File: config.mk
export PLATFORM = ihp-sg13g2
export DESIGN_NAME = zrc_hist_seq_ctrl
export DESIGN_NICKNAME = d
export VERILOG_FILES = /design/src/rtl/zrc_hist_pkg.sv /design/src/rtl/zrc_vld_shift.sv /design/src/rtl/zrc_hist_seq_ctrl.sv
export SDC_FILE = /design/constraint.sdc
export NUM_CORES = 1
export LEC_CHECK = 0
export ABC_AREA = 1
export BUFFER_PORTS_ARGS = -buffer_cell sg13g2_buf_2
export CAP_MARGIN = 20
export CORE_ASPECT_RATIO = 0.7
export CORE_MARGIN = 25
export CORE_UTILIZATION = 57
export DETAILED_ROUTE_END_ITERATION = 10
export GPL_TIMING_DRIVEN = 0
export PLACE_DENSITY = 0.82
export SYNTH_ARGS = -nofsm -noshare
export SYNTH_HDL_FRONTEND = slang
export SYNTH_SLANG_ARGS = --single-unit
File: constraint.sdc
create_clock -name i_clk -period 1.9 [get_ports i_clk]
set_input_delay 0.095 -clock i_clk [delete_from_list [all_inputs] [get_ports i_clk]]
set_output_delay 0.095 -clock i_clk [all_outputs]
set_load 0.01 [all_outputs]
File: src/rtl/zrc_hist_pkg.sv
// Shared definitions for the DDE histogram sequencer and mapper.
package zrc_hist_pkg;

    localparam int unsigned ST_W          = 3;
    localparam int unsigned DRAIN_CNT_W   = 8;
    localparam int unsigned DRAIN_CYC_DEF = 48;

    typedef enum logic [ST_W-1:0] {
        ST_INIT  = 3'd0,
        ST_IDLE  = 3'd1,
        ST_RD    = 3'd2,
        ST_DRAIN = 3'd3,
        ST_CLR   = 3'd4
    } hist_st_e;

endpackage

File: src/rtl/zrc_vld_shift.sv
// Parameterised 1-bit delay line; o_q is i_d delayed LAT cycles.
module zrc_vld_shift #(
    parameter int unsigned LAT = 2
) (
    input  logic i_clk,
    input  logic i_rst,
    input  logic i_d,
    output logic o_q
);

    logic [LAT-1:0] r_sr;

    always_ff @(posedge i_clk) begin
        if (i_rst) begin
            r_sr <= '0;
        end else begin
            r_sr[0] <= i_d;
            for (int i = 1; i < int'(LAT); i++) begin
                r_sr[i] <= r_sr[i-1];
            end
        end
    end

    assign o_q = r_sr[LAT-1];

endmodule

File: src/rtl/zrc_hist_seq_ctrl.sv
// Per-frame ping-pong histogram sequencer: bank toggle at EOF, read sweep
// to the mapper, drain wait, then clear of the finished bank.
module zrc_hist_seq_ctrl
    import zrc_hist_pkg::*;
#(
    parameter int unsigned HIST_RAM_AW = 14,
    parameter int unsigned RAM_RD_LAT  = 2,
    parameter int unsigned DRAIN_CYC   = DRAIN_CYC_DEF
) (
    input  logic                   i_clk,
    input  logic                   i_rst,
    input  logic                   i_field_vld,
    input  logic                   i_enable,
    input  logic                   i_freeze,
    output logic                   o_bank_sel,
    output logic                   o_hist_rd_en,
    output logic [HIST_RAM_AW-1:0] o_hist_rd_addr,
    output logic                   o_hist_rd_vld,
    output logic                   o_clr_we,
    output logic                   o_clr_bank,
    output logic [HIST_RAM_AW-1:0] o_clr_addr,
    output logic                   o_map_update,
    output logic                   o_overrun,
    output logic                   o_busy
);

    localparam logic [DRAIN_CNT_W-1:0] DRAIN_LAST   = DRAIN_CNT_W'(DRAIN_CYC - 1);
    localparam logic                   MAP_ON_ENTRY = (DRAIN_CYC == 1);
    localparam logic [HIST_RAM_AW-1:0] ADDR_LAST    = {HIST_RAM_AW{1'b1}};

    hist_st_e                r_state, w_state_nxt;
    logic                    r_field_d1;
    logic                    r_fin_bank, w_fin_bank_nxt;
    logic [DRAIN_CNT_W-1:0]  r_drain_cnt, w_drain_cnt_nxt;
    logic                    r_bank_sel, w_bank_sel_nxt;
    logic                    r_rd_en, w_rd_en_nxt;
    logic [HIST_RAM_AW-1:0]  r_rd_addr, w_rd_addr_nxt;
    logic                    r_clr_we, w_clr_we_nxt;
    logic                    r_clr_bank, w_clr_bank_nxt;
    logic [HIST_RAM_AW-1:0]  r_clr_addr, w_clr_addr_nxt;
    logic                    r_map_update, w_map_update_nxt;
    logic                    r_overrun, w_overrun_nxt;
    logic                    r_busy, w_busy_nxt;
    logic                    w_eof;
    logic                    w_rd_vld;

    assign w_eof = r_field_d1 & ~i_field_vld;

    // Output registers are loaded with the values for the state being entered.
    always_comb begin
        w_state_nxt      = r_state;
        w_fin_bank_nxt   = r_fin_bank;
        w_drain_cnt_nxt  = r_drain_cnt;
        w_bank_sel_nxt   = r_bank_sel;
        w_rd_en_nxt      = 1'b0;
        w_rd_addr_nxt    = r_rd_addr;
        w_clr_we_nxt     = 1'b0;
        w_clr_bank_nxt   = r_clr_bank;
        w_clr_addr_nxt   = r_clr_addr;
        w_map_update_nxt = 1'b0;
        w_overrun_nxt    = 1'b0;

        case (r_state)
            ST_INIT: begin
                if (!r_clr_we) begin
                    w_clr_we_nxt   = 1'b1;
                    w_clr_bank_nxt = 1'b0;
                    w_clr_addr_nxt = '0;
                end else if (r_clr_addr == ADDR_LAST) begin
                    w_clr_addr_nxt = '0;
                    if (r_clr_bank) begin
                        w_state_nxt = ST_IDLE;
                    end else begin
                        w_clr_we_nxt   = 1'b1;
                        w_clr_bank_nxt = 1'b1;
                    end
                end else begin
                    w_clr_we_nxt   = 1'b1;
                    w_clr_addr_nxt = r_clr_addr + HIST_RAM_AW'(1);
                end
            end
            ST_IDLE: begin
                if (w_eof && i_enable) begin
                    w_bank_sel_nxt = ~r_bank_sel;
                    w_fin_bank_nxt = r_bank_sel;
                    if (i_freeze) begin
                        w_state_nxt    = ST_CLR;
                        w_clr_we_nxt   = 1'b1;
                        w_clr_bank_nxt = r_bank_sel;
                        w_clr_addr_nxt = '0;
                    end else begin
                        w_state_nxt   = ST_RD;
                        w_rd_en_nxt   = 1'b1;
                        w_rd_addr_nxt = '0;
                    end
                end
            end
            ST_RD: begin
                if (r_rd_addr == ADDR_LAST) begin
                    w_state_nxt      = ST_DRAIN;
                    w_rd_addr_nxt    = '0;
                    w_drain_cnt_nxt  = '0;
                    w_map_update_nxt = MAP_ON_ENTRY;
                end else begin
                    w_rd_en_nxt   = 1'b1;
                    w_rd_addr_nxt = r_rd_addr + HIST_RAM_AW'(1);
                end
            end
            ST_DRAIN: begin
                if (r_drain_cnt == DRAIN_LAST) begin
                    w_state_nxt    = ST_CLR;
                    w_clr_we_nxt   = 1'b1;
                    w_clr_bank_nxt = r_fin_bank;
                    w_clr_addr_nxt = '0;
                end else begin
                    w_drain_cnt_nxt  = r_drain_cnt + DRAIN_CNT_W'(1);
                    w_map_update_nxt = (w_drain_cnt_nxt == DRAIN_LAST);
                end
            end
            ST_CLR: begin
                if (r_clr_addr == ADDR_LAST) begin
                    w_state_nxt    = ST_IDLE;
                    w_clr_addr_nxt = '0;
                end else begin
                    w_clr_we_nxt   = 1'b1;
                    w_clr_addr_nxt = r_clr_addr + HIST_RAM_AW'(1);
                end
            end
            default: begin
                w_state_nxt = ST_INIT;
            end
        endcase

        // EOF outside IDLE is dropped and reported; the sequence carries on.
        if (w_eof && (r_state != ST_IDLE)) begin
            w_overrun_nxt = 1'b1;
        end

        w_busy_nxt = (w_state_nxt != ST_IDLE);
    end

    always_ff @(posedge i_clk) begin
        if (i_rst) begin
            r_state      <= ST_INIT;
            r_field_d1   <= 1'b0;
            r_fin_bank   <= 1'b0;
            r_drain_cnt  <= '0;
            r_bank_sel   <= 1'b0;
            r_rd_en      <= 1'b0;
            r_rd_addr    <= '0;
            r_clr_we     <= 1'b0;
            r_clr_bank   <= 1'b0;
            r_clr_addr   <= '0;
            r_map_update <= 1'b0;
            r_overrun    <= 1'b0;
            r_busy       <= 1'b0;
        end else begin
            r_state      <= w_state_nxt;
            r_field_d1   <= i_field_vld;
            r_fin_bank   <= w_fin_bank_nxt;
            r_drain_cnt  <= w_drain_cnt_nxt;
            r_bank_sel   <= w_bank_sel_nxt;
            r_rd_en      <= w_rd_en_nxt;
            r_rd_addr    <= w_rd_addr_nxt;
            r_clr_we     <= w_clr_we_nxt;
            r_clr_bank   <= w_clr_bank_nxt;
            r_clr_addr   <= w_clr_addr_nxt;
            r_map_update <= w_map_update_nxt;
            r_overrun    <= w_overrun_nxt;
            r_busy       <= w_busy_nxt;
        end
    end

    zrc_vld_shift #(
        .LAT (RAM_RD_LAT)
    ) u_rd_vld (
        .i_clk (i_clk),
        .i_rst (i_rst),
        .i_d   (r_rd_en),
        .o_q   (w_rd_vld)
    );

    assign o_bank_sel     = r_bank_sel;
    assign o_hist_rd_en   = r_rd_en;
    assign o_hist_rd_addr = r_rd_addr;
    assign o_hist_rd_vld  = w_rd_vld;
    assign o_clr_we       = r_clr_we;
    assign o_clr_bank     = r_clr_bank;
    assign o_clr_addr     = r_clr_addr;
    assign o_map_update   = r_map_update;
    assign o_overrun      = r_overrun;
    assign o_busy         = r_busy;

endmodule

* Yosys cells after proc, flatten, opt, wreduce, memory -nomap -nowiden
Cells that the tools add are included.
Word-level totals: flip-flop bits (word level) 50, bits in latches 0, memory bits (writable) 0, ROM bits 0, input port bits 5, output and inout bits 36, word-level logic and storage cells 92, memories kept 0
Cells by class: add/sub/neg operators 3, multipliers 0, divide/modulo/power cells 0, magnitude comparators 0, equal/unequal tests 17, shift operators 0, muxes and demuxes 41, bitwise logic cells 4, reduce and logical (&&, ||, !) cells 13
Operators by type and width (number):
- $mux 14 | 8
- $pmux 14 s4 | 1
- $add 14x1->14 const B | 2
- $eq 14x14->1 const B | 2
- $pmux 14 s2 | 1
- $mux 3 | 8
- $eq 8x6->1 const B | 2
- $mux 1 | 16
- $mux 8 | 2
- $pmux 8 s2 | 1
- $pmux 3 s5 | 1
- $ne 2x2->1 const B | 6
- $add 8x1->8 const B | 1
- $eq 3x2->1 const B | 2
- $ne 3x1->1 const B | 2
- $reduce_and 3->1 | 2
- $reduce_and 5->1 | 1
- $pmux 1 s4 | 1
- $reduce_and 4->1 | 1
- $reduce_bool 2->1 | 2
- $reduce_bool 4->1 | 1
- $eq 3x1->1 const B | 1
- $eq 3x3->1 const B | 1
- $logic_not 3->1 | 1
- 9 further kinds | 12

* Depth between registers and ports, before layout
Gate-level depths: netlist of the first run.
word-level depth 6, mapped depth 13

* Hierarchy
Synthesis of the first run repeated with hierarchy kept, for this count alone.
Second synthesis, totals: cell total of the unflattened synthesis 326, area, all modules 4789.6 um^2
By module, submodules not included:
- zrc_hist_seq_ctrl | times used 1, cells an instance 319, area an instance 4648.0 um^2, sequential area each 2351.5 um^2
- zrc_vld_shift | times used 1, cells an instance 7, area an instance 141.5 um^2, sequential area each 98.0 um^2

* Worst setup path before layout of the first run
No wires, ideal clock.
kind reg2reg, start register r_rd_addr[0] (netlist: o_hist_rd_addr[0]), end register r_drain_cnt[1], library setup time 121 ps, arrival 1418 ps, data required time 1779 ps, path slack 360 ps, stages on the path, launching flop included 13, buffers on the path 0, period minus slack after synthesis 1540 ps, path through dfrbpq_1 > nand2_2 > nor3_2 > nand4_1 > nor3_2 > nand3_1 > nor3_2 > nand3_1 > nand2_2 > inv_4 > nor2b_2 > nor2_1 > nor2_1
Between the ends: word-level cells in the longest chain between the ends 3
RTL lines:
- from (decl) | line zrc_hist_seq_ctrl.sv:37 | logic [HIST_RAM_AW-1:0] r_rd_addr, w_rd_addr_nxt;
- from (signal assigned) | line zrc_hist_seq_ctrl.sv:164 | r_rd_addr <= w_rd_addr_nxt;
- $eq 14x14->1 | line zrc_hist_seq_ctrl.sv:99 | if (r_rd_addr == ADDR_LAST) begin
- $ne 2x2->1 (no line)
- $reduce_and 3->1 (no line)
- to (signal assigned) | line zrc_hist_seq_ctrl.sv:161 | r_drain_cnt <= w_drain_cnt_nxt;
- to (decl) | line zrc_hist_seq_ctrl.sv:34 | logic [DRAIN_CNT_W-1:0] r_drain_cnt, w_drain_cnt_nxt;
Every way passes these cells. A chain may end at the register's enable or synchronous reset.

* Final worst setup path of the first run
start register r_clr_addr[0] (netlist: o_clr_addr[0]), end register r_busy (netlist: o_busy)
Between the ends: word-level cells in the longest chain between the ends 5
RTL lines:
- from (decl) | line zrc_hist_seq_ctrl.sv:40 | logic [HIST_RAM_AW-1:0] r_clr_addr, w_clr_addr_nxt;
- from (signal assigned) | line zrc_hist_seq_ctrl.sv:167 | r_clr_addr <= w_clr_addr_nxt;
- $eq 14x14->1 * | line zrc_hist_seq_ctrl.sv:69, zrc_hist_seq_ctrl.sv:121
- $mux 3 | line zrc_hist_seq_ctrl.sv:69 | end else if (r_clr_addr == ADDR_LAST) begin
- $mux 3 | line zrc_hist_seq_ctrl.sv:65 | if (!r_clr_we) begin
- $pmux 3 s5 * | line zrc_hist_seq_ctrl.sv:63 | case (r_state)
- $ne 3x1->1 * | line zrc_hist_seq_ctrl.sv:139 | w_busy_nxt = (w_state_nxt != ST_IDLE);
- to (signal assigned) | line zrc_hist_seq_ctrl.sv:170 | r_busy <= w_busy_nxt;
- to (decl) | line zrc_hist_seq_ctrl.sv:43 | logic r_busy, w_busy_nxt;
Mark *: on every way between the ends. The rest lies on a longest branch, timed or not.

==> run_results.csv, run 1 <==
group,metric,value,unit
drt,routedWlPerCell,20.4,um
worst_setup_path,crit_required,2.01,ns
yosys,syn-cell-area,4710,um2
drt,wl,9.09,mm
clock_network,cts_hold_buf,0,
yosys,synth_warnings,1,
power_and_ir_drop,combPwrFrac,0.030,
grt,track_usage,0.0624,
yosys,synthCells,323,
drt,drtPass1Iterations,4,
floorplan,dieHeight,126,um
timing,fmax,0.562,GHz
timing,setup_tns,0,ns
clock_network,cts_buffer_depth,2,
drt,drt_iter0_markers,168,
final_layout,finish.utilization,0.742,
drt,drtAntennaViolNets,0,
timing,fin_crit,1.78,ns
place,placed_cell_area,5500,um2
floorplan,dieArea,20000,um2
place,place_hpwl,7.23,mm
worst_setup_path,critical_path_class,"flip-flop to flip-flop",
power_and_ir_drop,leakage,151,nW
drt,drc,0,
timing,hold_viol,0,
final_layout,drive_above_1_share,0.150,
floorplan,io_pins,41,
yosys,ys_top_cells_by_count,"54 x inv_1, 50 x dfrbpq_1, 47 x a21oi_1",
clock_network,cts-root-buf,"buf_4",
job,cap_violations,0,
yosys,yosys.area.top_type,"dfrbpq_1",
drt,via_per_inst,5.41,
grt,grt_pass1_vias,2381,
worst_setup_path,critPathArrivalTime,1.89,ns
clock_network,cts_made_buffers,9,
yosys,synth-main-ff-cell,"dfrbpq_1",
drt,via_count,2415,
yosys,synthTopCellsByArea,"dfrbpq_1 52%, a21oi_1 9.1%, inv_1 6.2%, nor2_1 5.5%, nand2_1 5.4%",
floorplan,row_count,19,
timing,slew_violations,0,
grt,grt-ovfl-total,0,
timing,setup_viol,0,
floorplan,core-area,7760,um2
final_layout,diodes,0,
final_layout,layout.nets,447,
timing,skew,0.00715,ns
clock_network,worst_skew_pair.late_latency,0.24,ns
place,portBuffers,40,
yosys,synth_most_common_cell,"inv_1",
yosys,seq_area_frac_synth,0.520,
grt,grt_max_degree,9,
power_and_ir_drop,total_power,1.90,mW
power_and_ir_drop,power_frac_clock,0.218,
clock_network,tritoncts,"done",
power_and_ir_drop,power_density,330,nW/um2
place,gp_congestion,0.476,
floorplan,start_util,0.607,
worst_setup_path,start_kind,"flip-flop",
power_and_ir_drop,ir_worst_vdd,3.84,mV
yosys,ys_ff_latch,50,
final_layout,area_delta_synth_final,22.1,%
yosys,synth_top_area_frac,0.520,
final_layout,postLayoutCellArea,5750,um2
hold_path,hold_path.class,"primary input to flip-flop",
worst_setup_path,end_kind,"flip-flop",
power_and_ir_drop,p_int,1.63,mW
timing,holdWs,0.0305,ns
timing,slew-limit-headroom,0.916,
power_and_ir_drop,switching_share,0.143,
worst_setup_path,cp_max_fo,5,
yosys,avgSynthCellArea,14.6,um2
run_status,outcome,"complete, no violations",
clock_network,htree_levels,3,
grt,antenna_found_initial,0,
timing,tightest_slew,0.211,ns
clock_network,cts_sinks,50,
yosys,yosysUniqueCellTypes,25,
power_and_ir_drop,power.switching,0.272,mW
timing,drv_fanout,0,
floorplan,taps,0,
floorplan,die_w,159,um
timing,fin_crit_sh,0.937,
power_and_ir_drop,seqPwrFrac,0.752,
grt,grt_pass1_wl,14.3,mm
clock_network,cts.clk_slew.worst_paths,0.05,ns
==> flip-flops by register name (all words and copies together), names as in the netlist <==
name / cells
o_bank_sel: 1
o_busy: 1
o_clr_addr: 14
o_clr_bank: 1
o_clr_we: 1
o_hist_rd_addr: 14
o_hist_rd_en: 1
o_map_update: 1
o_overrun: 1
r_drain_cnt: 8
r_field_d1: 1
r_fin_bank: 1
r_state: 3
u_rd_vld.r_sr: 2
==> power groups by stage <==
stage / clock (mW) / combinational, mW / sequential, mW
after floorplan: 0 / 0.0338 / 1.45
after global placement: 0 / 0.0515 / 1.45
after detailed placement: 0 / 0.0557 / 1.45
after CTS: 0.429 / 0.0561 / 1.43
after global routing: 0.472 / 0.0652 / 1.43
final: 0.414 / 0.0572 / 1.43
==> path summary, 6_finish.rpt <==
path,start,to,slack [ns],depth (start not counted)
max,o_clr_addr[0],o_busy,0.12,10
min,i_field_vld,r_field_d1,0.03,3
max reg2reg,o_clr_addr[0],o_busy,0.12,10
min reg2reg,u_rd_vld.r_sr[0],u_rd_vld.r_sr[1],0.27,1
==> final cells by class <==
type                            instances  area [um2]
Buffer                                 10        74.4
Clock buffer                            9         131
Clock inverter                          6        32.7
Fill cell                             354        2000
Inverter                               55         307
Multi-Input combinational cell        207        1890
Sequential cell                        50        2450
Tie cell                               50         363
Timing Repair Buffer                   59         510
==> timing repair <==
action | in CTS | in global routing
gates resized for setup | 1 | 4
pin swaps | 0 | 5
setup buffers | 0 | 9
setup endpoints to repair | 5 | 20
==> worst max-delay path: stages (launching register included) <==
cell,delay [ns]
dfrbpq_1,0.22
nand2_2,0.09
nor3_2,0.14
nand4_1,0.15
buf_4,0.11
nor3_2,0.13
nand4_1,0.24
nor3_2,0.19
nand4_1,0.21
nand3_1,0.10
nand2_1,0.07
==> stage by stage <==
step | instances | setup slack [ns]
after floorplan | 372 | 0.360
after global routing | 446 | -0.0142
after global placement | 412 | 0.145
after detailed placement | 422 | -0.00794
final | 446 | 0.120
after CTS | 437 | 0.0349
==> logic make-up (layout without fill, tap and decap cells) <==
logic type,Yosys count,in the layout,share of synthesized area
other,1,50,0.00154
AOI/OAI and AO/OA,75,75,0.152
DFF,50,50,0.520
buffers and inverters,65,139,0.0805
and+or+nand+nor,129,129,0.237
xor gates and xnor gates,3,3,0.00925
==> per-layer routing <==
| metal | part of all wire | wire length [um] | track usage | vias to the layer above |
|---|---|---|---|---|
| Metal1 | - | - | - | 1297 |
| Metal4 | 0.044 | 398 | 0.00114 | 0 |
| Metal5 | 0 | 0 | 0 | - |
| Metal2 | 0.49 | 4500 | 0.150 | 1048 |
| Metal3 | 0.46 | 4200 | 0.104 | 70 |
==> cell usage in the layout (no fill, tap or decap), drive strengths merged <==
cell / synthesis / routed
dfrbpq: 50 / 50
nor2b: 9 / 9
a221oi: 2 / 2
or2: 1 / 1
nand4: 5 / 5
nor4: 2 / 2
nand3: 8 / 8
buf: 10 / 78
a22oi: 12 / 12
nand2b: 1 / 1
nand3b: 2 / 2
nor3: 27 / 27
nand2: 38 / 38
tiehi: 1 / 50
inv: 55 / 61
nor2: 36 / 36
a21o: 1 / 1
xnor2: 3 / 3
o21ai: 13 / 13
a21oi: 47 / 47
(Power assumes the default switching activity.)
==> inputs of run 2 (changes only) <==
--- a/config.mk
+++ b/config.mk
@@ -13,7 +13,8 @@
 export CORE_UTILIZATION = 57
 export DETAILED_ROUTE_END_ITERATION = 10
 export GPL_TIMING_DRIVEN = 0
-export PLACE_DENSITY = 0.82
+export PLACE_DENSITY = 0.85
+export REMOVE_ABC_BUFFERS = 1
 export SYNTH_ARGS = -nofsm -noshare
 export SYNTH_HDL_FRONTEND = slang
 export SYNTH_SLANG_ARGS = --single-unit
==> run 2 against run 1 <==
  * Critical path depth is 2 higher
  * Count of clock-buffer cells in the layout stayed put
  * Power hardly changed
  * Die area stayed put
  * Non-clock buffer count is 1 higher
  * Clock skew is 0.0040 ns higher
  * Maximum frequency is 0.41% lower
  * Final cell count is 0.22% higher
  * Clock power hardly changed
  * Routed wire length is 2.3% higher
  * Hold slack better by 0.016 ns
  * Largest power group unchanged
==> run_results.csv, run 2 (synthesis gave the netlist of run 1 again) <==
group,metric,value,unit
drt,wl,9.30,mm
power_and_ir_drop,leakage,147,nW
timing,holdWs,0.0466,ns
worst_setup_path,cp_slowest_cell,"nand4_1",
power_and_ir_drop,power_density,330,nW/um2
grt,grt-ovfl-total,0,
final_layout,layout.nets,448,
floorplan,die_w,159,um
clock_network,tritoncts,"done",
timing,slew_violations,0,
drt,drt_iter0_markers,235,
timing,fin_ws,0.113,ns
clock_network,worst_skew_pair.late_latency,0.24,ns
place,portBuffers,40,
worst_setup_path,crit_required,2.02,ns
timing,setup_viol,0,
clock_network,cts-root-buf,"buf_4",
timing,slew-limit-headroom,0.907,
final_layout,diodes,0,
grt,grt_pass1_wl,14.7,mm
floorplan,start_util,0.607,
place,place_hpwl,7.22,mm
floorplan,taps,0,
clock_network,htree_levels,3,
clock_network,cts_sinks,50,
final_layout,layout_common_cells,"60 x inv_1, 50 x dfrbpq_1, 50 x tiehi",
grt,grt_max_degree,9,
drt,drtPass1Iterations,4,
timing,fin_crit,1.79,ns
worst_setup_path,critical_path_class,"flip-flop to flip-flop",
grt,grt_pass1_vias,2375,
drt,drtAntennaViolNets,0,
final_layout,drive_above_1_share,0.148,
drt,via_count,2436,
floorplan,dieHeight,126,um
run_status,outcome,"complete, no violations",
place,pre_cts_slack,0.0409,ns
worst_setup_path,cp.buffers_inverters,2,
worst_setup_path,end_kind,"flip-flop",
floorplan,core-area,7760,um2
worst_setup_path,critPathArrivalTime,1.91,ns
hold_path,hold_path.class,"primary input to flip-flop",
floorplan,dieArea,20000,um2
grt,track_usage,0.0630,
final_layout,layout_commonest_cell,"inv_1",
grt,antenna_found_initial,0,
timing,drv_fanout,0,
final_layout,fillCellCount,375,
place,gp_congestion,0.481,
clock_network,cts_buffer_depth,2,
floorplan,io_pins,41,
clock_network,cts_made_buffers,9,
power_and_ir_drop,ir_worst_vdd,4.71,mV
final_layout,area_delta_synth_final,22.2,%
worst_setup_path,start_kind,"flip-flop",
floorplan,row_count,19,
worst_setup_path,worstPathCellList,"nand2_2 > nor3_2 > nand4_1 > buf_4 > nor3_2 > nand4_1 > nor3_2 > buf_2 > nand2_1 > nor2b_1 > nand3_1 > nand2_1",
timing,skew,0.0111,ns
worst_setup_path,cp_top_family,"simple AND/OR/NAND/NOR gates",
timing,tightest_slew,0.234,ns
drt,routedWlPerCell,20.8,um
clock_network,cts.clk_slew.worst_paths,0.06,ns
clock_network,cts_hold_buf,0,
job,cap_violations,0,
final_layout,finish.utilization,0.742,
timing,hold_viol,0,
worst_setup_path,max_stage_delay,0.24,ns
worst_setup_path,cp_max_fo,4,
drt,drc,0,
drt,via_per_inst,5.45,
timing,fmax,0.559,GHz
worst_setup_path,crit_path_frequent_cell,"nor3_2",
timing,fin_crit_sh,0.941,
-- run 2: power breakdown --
| part | switching (mW) | internal [mW] |
|---|---|---|
| clock | 0.230 | 0.184 |
| sequential | 0.00381 | 1.42 |
| combinational | 0.0383 | 0.0172 |
| total | 0.273 | 1.63 |
-- run 2: timing repair --
action / CTS / global route
pin swaps: 0 / 6
setup buffers: 1 / 12
resized for setup: 0 / 4
setup endpoints to repair: 1 / 26
-- run 2: final cells by class --
class                   instances  area [um2]  share of cell area
flip-flops and latches         50        2450               0.426
multi-input cells             207        1880               0.327
repair buffers                 70         593               0.103
tie cells                      50         363              0.0631
inverters                      55         305              0.0530
clock buffers                   9         131              0.0227
clock inverters                 6        32.7             0.00567
-- run 2: final timing paths --
kind / start / end / slack [ns] / cells past startpoint
worst min-delay path: i_field_vld / r_field_d1 / 0.05 / 3
worst max-delay path: o_clr_addr[0] / o_busy / 0.11 / 12
worst min register to register: u_rd_vld.r_sr[0] / u_rd_vld.r_sr[1] / 0.27 / 1
worst max register to register: o_clr_addr[0] / o_busy / 0.11 / 12
-- run 2: worst register-to-register path, delay by kind of cell, from the launching register on --
kind                   cells  stage delay (ns)
DFF                        1             0.23
and+or+nand+nor           10             1.21
buffers and inverters      2             0.24
-- run 2: per-layer routing --
| layer | routed length (um) | global-route usage | up-vias |
|---|---|---|---|
| Metal1 | - | - | 1301 |
| Metal2 | 4880 | 0.162 | 1065 |
| Metal3 | 4100 | 0.0981 | 70 |
| Metal4 | 315 | 0 | 0 |
| Metal5 | 0 | 0 | - |
-- run 2: metrics by stage --
step	power, mW	instances	instance area [um2]	setup TNS (ns)
6_report	1.90	447	5760	0
5_1_grt	1.95	447	5760	-0.0766
4_1_cts	1.91	435	5650	0
3_5_place_dp	1.50	419	5480	0
3_3_place_gp	1.50	402	5350	-1.05
2_1_floorplan	1.48	362	4990	0
==> inputs of run 3 (changes only) <==
--- a/config.mk
+++ b/config.mk
@@ -10,10 +10,10 @@
 export CAP_MARGIN = 20
 export CORE_ASPECT_RATIO = 0.7
 export CORE_MARGIN = 25
-export CORE_UTILIZATION = 57
+export CORE_UTILIZATION = 51
 export DETAILED_ROUTE_END_ITERATION = 10
 export GPL_TIMING_DRIVEN = 0
-export PLACE_DENSITY = 0.85
+export PLACE_DENSITY = 0.77
 export REMOVE_ABC_BUFFERS = 1
 export SYNTH_ARGS = -nofsm -noshare
 export SYNTH_HDL_FRONTEND = slang
==> constraint.sdc (replaced) <==
create_clock -name i_clk -period 1.5 [get_ports i_clk]
set_input_delay 0.075 -clock i_clk [delete_from_list [all_inputs] [get_ports i_clk]]
set_output_delay 0.075 -clock i_clk [all_outputs]
set_load 0.01 [all_outputs]
==> run 3 against run 2 <==
  * The run now ends with setup timing unresolved
  * Worst setup slack lost 0.15 ns
  * Clock skew down 0.0029 ns
  * Final cell count rose by 7.4%
  * Critical path depth shrank 1
  * Final area rose by 8.3%
  * Combinational power grew 43%
  * Sequential cell count is the same
  * Hold slack worse by 0.039 ns
  * First-iteration DRC count shrank 15%
  * Via count grew 11%
  * Die area up 7.5%
  * Critical endpoint is now o_clr_we
  * Largest cell class unchanged
==> run_results.csv, run 3 (synthesis gave the netlist of run 1 again) <==
group,metric,value,unit
run_status,outcome,"finished, violations left",
run_status,violations,"setup timing",
worst_setup_path,crit_required,1.62,ns
grt,grt-ovfl-total,0,
timing,fin_ws,-0.0357,ns
timing,skew,0.00819,ns
timing,drv_fanout,0,
final_layout,layout_common_cells,"57 x inv_1, 55 x buf_1, 50 x tiehi",
clock_network,cts_buffer_depth,2,
job,cap_violations,0,
final_layout,diodes,0,
clock_network,worst_skew_pair.late_latency,0.24,ns
timing,slew-limit-headroom,0.897,
floorplan,row_count,20,
clock_network,tritoncts,"done",
worst_setup_path,crit_path_frequent_cell,"nor3_2",
drt,drtAntennaViolNets,0,
power_and_ir_drop,power_density,390,nW/um2
worst_setup_path,worstPathCellList,"nand2_2 > nor3_2 > nand4_1 > buf_2 > nor3_2 > nand4_1 > nor3_2 > buf_1 > inv_2 > o21ai_1 > a21oi_1",
worst_setup_path,cp_max_fo,5,
grt,grt_max_degree,9,
final_layout,drive_above_1_share,0.242,
grt,antenna_found_initial,0,
floorplan,core-area,8640,um2
place,place_hpwl,7.17,mm
power_and_ir_drop,leakage,178,nW
drt,routedWlPerCell,22.4,um
final_layout,layout_commonest_cell,"inv_1",
clock_network,cts-root-buf,"buf_4",
clock_network,cts.clk_slew.worst_paths,0.05,ns
place,portBuffers,40,
clock_network,cts_hold_buf,0,
worst_setup_path,cp_top_family,"simple AND/OR/NAND/NOR gates",
grt,grt_pass1_vias,2561,
place,placed_cell_area,5480,um2
timing,setup_viol,2,
final_layout,fillCellCount,413,
worst_setup_path,start_kind,"flip-flop",
timing,fmax,0.651,GHz
place,pre_cts_slack,-0.316,ns
worst_setup_path,cp.buffers_inverters,3,
place,gp_congestion,0.475,
timing,fin_crit_sh,1.02,
drt,drc,0,
timing,hold_viol,0,
drt,wl,10.7,mm
timing,rsz0062_at_grt,"true",
final_layout,multiInputGateArea,2030,um2
timing,fin_crit,1.54,ns
timing,slew_violations,0,
final_layout,ff_latch_area,2470,um2
final_layout,finish.utilization,0.722,
drt,drtPass1Iterations,5,
worst_setup_path,end_kind,"flip-flop",
floorplan,dieArea,21500,um2
worst_setup_path,max_stage_delay,0.20,ns
drt,via_count,2699,
final_layout,area_delta_synth_final,32.4,%
drt,drt_iter0_markers,199,
drt,via_per_inst,5.62,
timing,tightest_slew,0.257,ns
final_layout,postLayoutCellArea,6230,um2
floorplan,die_w,165,um
worst_setup_path,critPathArrivalTime,1.65,ns
floorplan,start_util,0.545,
clock_network,cts_made_buffers,9,
floorplan,dieHeight,130,um
final_layout,layout.nets,481,
worst_setup_path,critical_path_class,"flip-flop to flip-flop",
worst_setup_path,cp_slowest_cell,"dfrbpq_2",
floorplan,taps,0,
hold_path,hold_path.class,"primary input to flip-flop",
grt,track_usage,0.0654,
clock_network,htree_levels,3,
grt,grt_pass1_wl,16.3,mm
floorplan,io_pins,41,
power_and_ir_drop,ir_worst_vdd,4.97,mV
power_and_ir_drop,total_power,2.43,mW
clock_network,cts_sinks,50,
run 3: worst min-delay path: stages:
cell	delay, ns
buf_2	0.06
inv_1	0.05
nor2_1	0.03
run 3: layout make-up:
| class | instances | share of cell area |
|---|---|---|
| flip-flops and latches | 50 | 0.396 |
| clock buffers | 9 | 0.0210 |
| clock inverters | 6 | 0.00524 |
| multi-input cells | 207 | 0.325 |
| tie cells | 50 | 0.0582 |
| repair buffers | 103 | 0.144 |
| inverters | 55 | 0.0503 |
run 3: routing by layer:
layer	vias to the layer above	wire [um]	share of wire	global-route usage
Metal3	127	4420	0.41	0.102
Metal4	2	613	0.057	0.00102
Metal5	-	39	0.0036	0
Metal1	1369	-	-	-
Metal2	1201	5680	0.53	0.165
run 3: worst paths after layout:
| kind | to | from | cells past startpoint | slack (ns) |
|---|---|---|---|---|
| worst max-delay path | o_clr_we | o_clr_addr[1] | 11 | -0.04 |
| worst min-delay path | r_field_d1 | i_field_vld | 3 | 0.007 |
| worst max register to register | o_clr_we | o_clr_addr[1] | 11 | -0.04 |
| worst min register to register | u_rd_vld.r_sr[0] | o_hist_rd_en | 1 | 0.29 |
run 3: repair_timing:
action	in CTS	in global routing
gates resized for setup	18	45
pin swaps	11	18
endpoints found under the setup margin	31	39
setup buffers	35	17
run 3: power breakdown:
group | switching (mW) | total (mW) | internal (mW)
Combinational | 0.0551 | 0.0794 | 0.0243
Sequential | 0.00465 | 1.81 | 1.81
Clock | 0.310 | 0.543 | 0.233
run 3: stage by stage:
| step | cells | TNS [ns] | hold slack (ns) |
|---|---|---|---|
| global placement | 402 | -9.12 | 0.248 |
| detailed placement | 420 | -6.35 | 0.259 |
| finish | 480 | -0.0396 | 0.00709 |
| floorplan | 362 | -0.941 | 0.128 |
| CTS | 470 | -0.196 | 0.00186 |
| global route | 480 | -1.49 | 0.00762 |
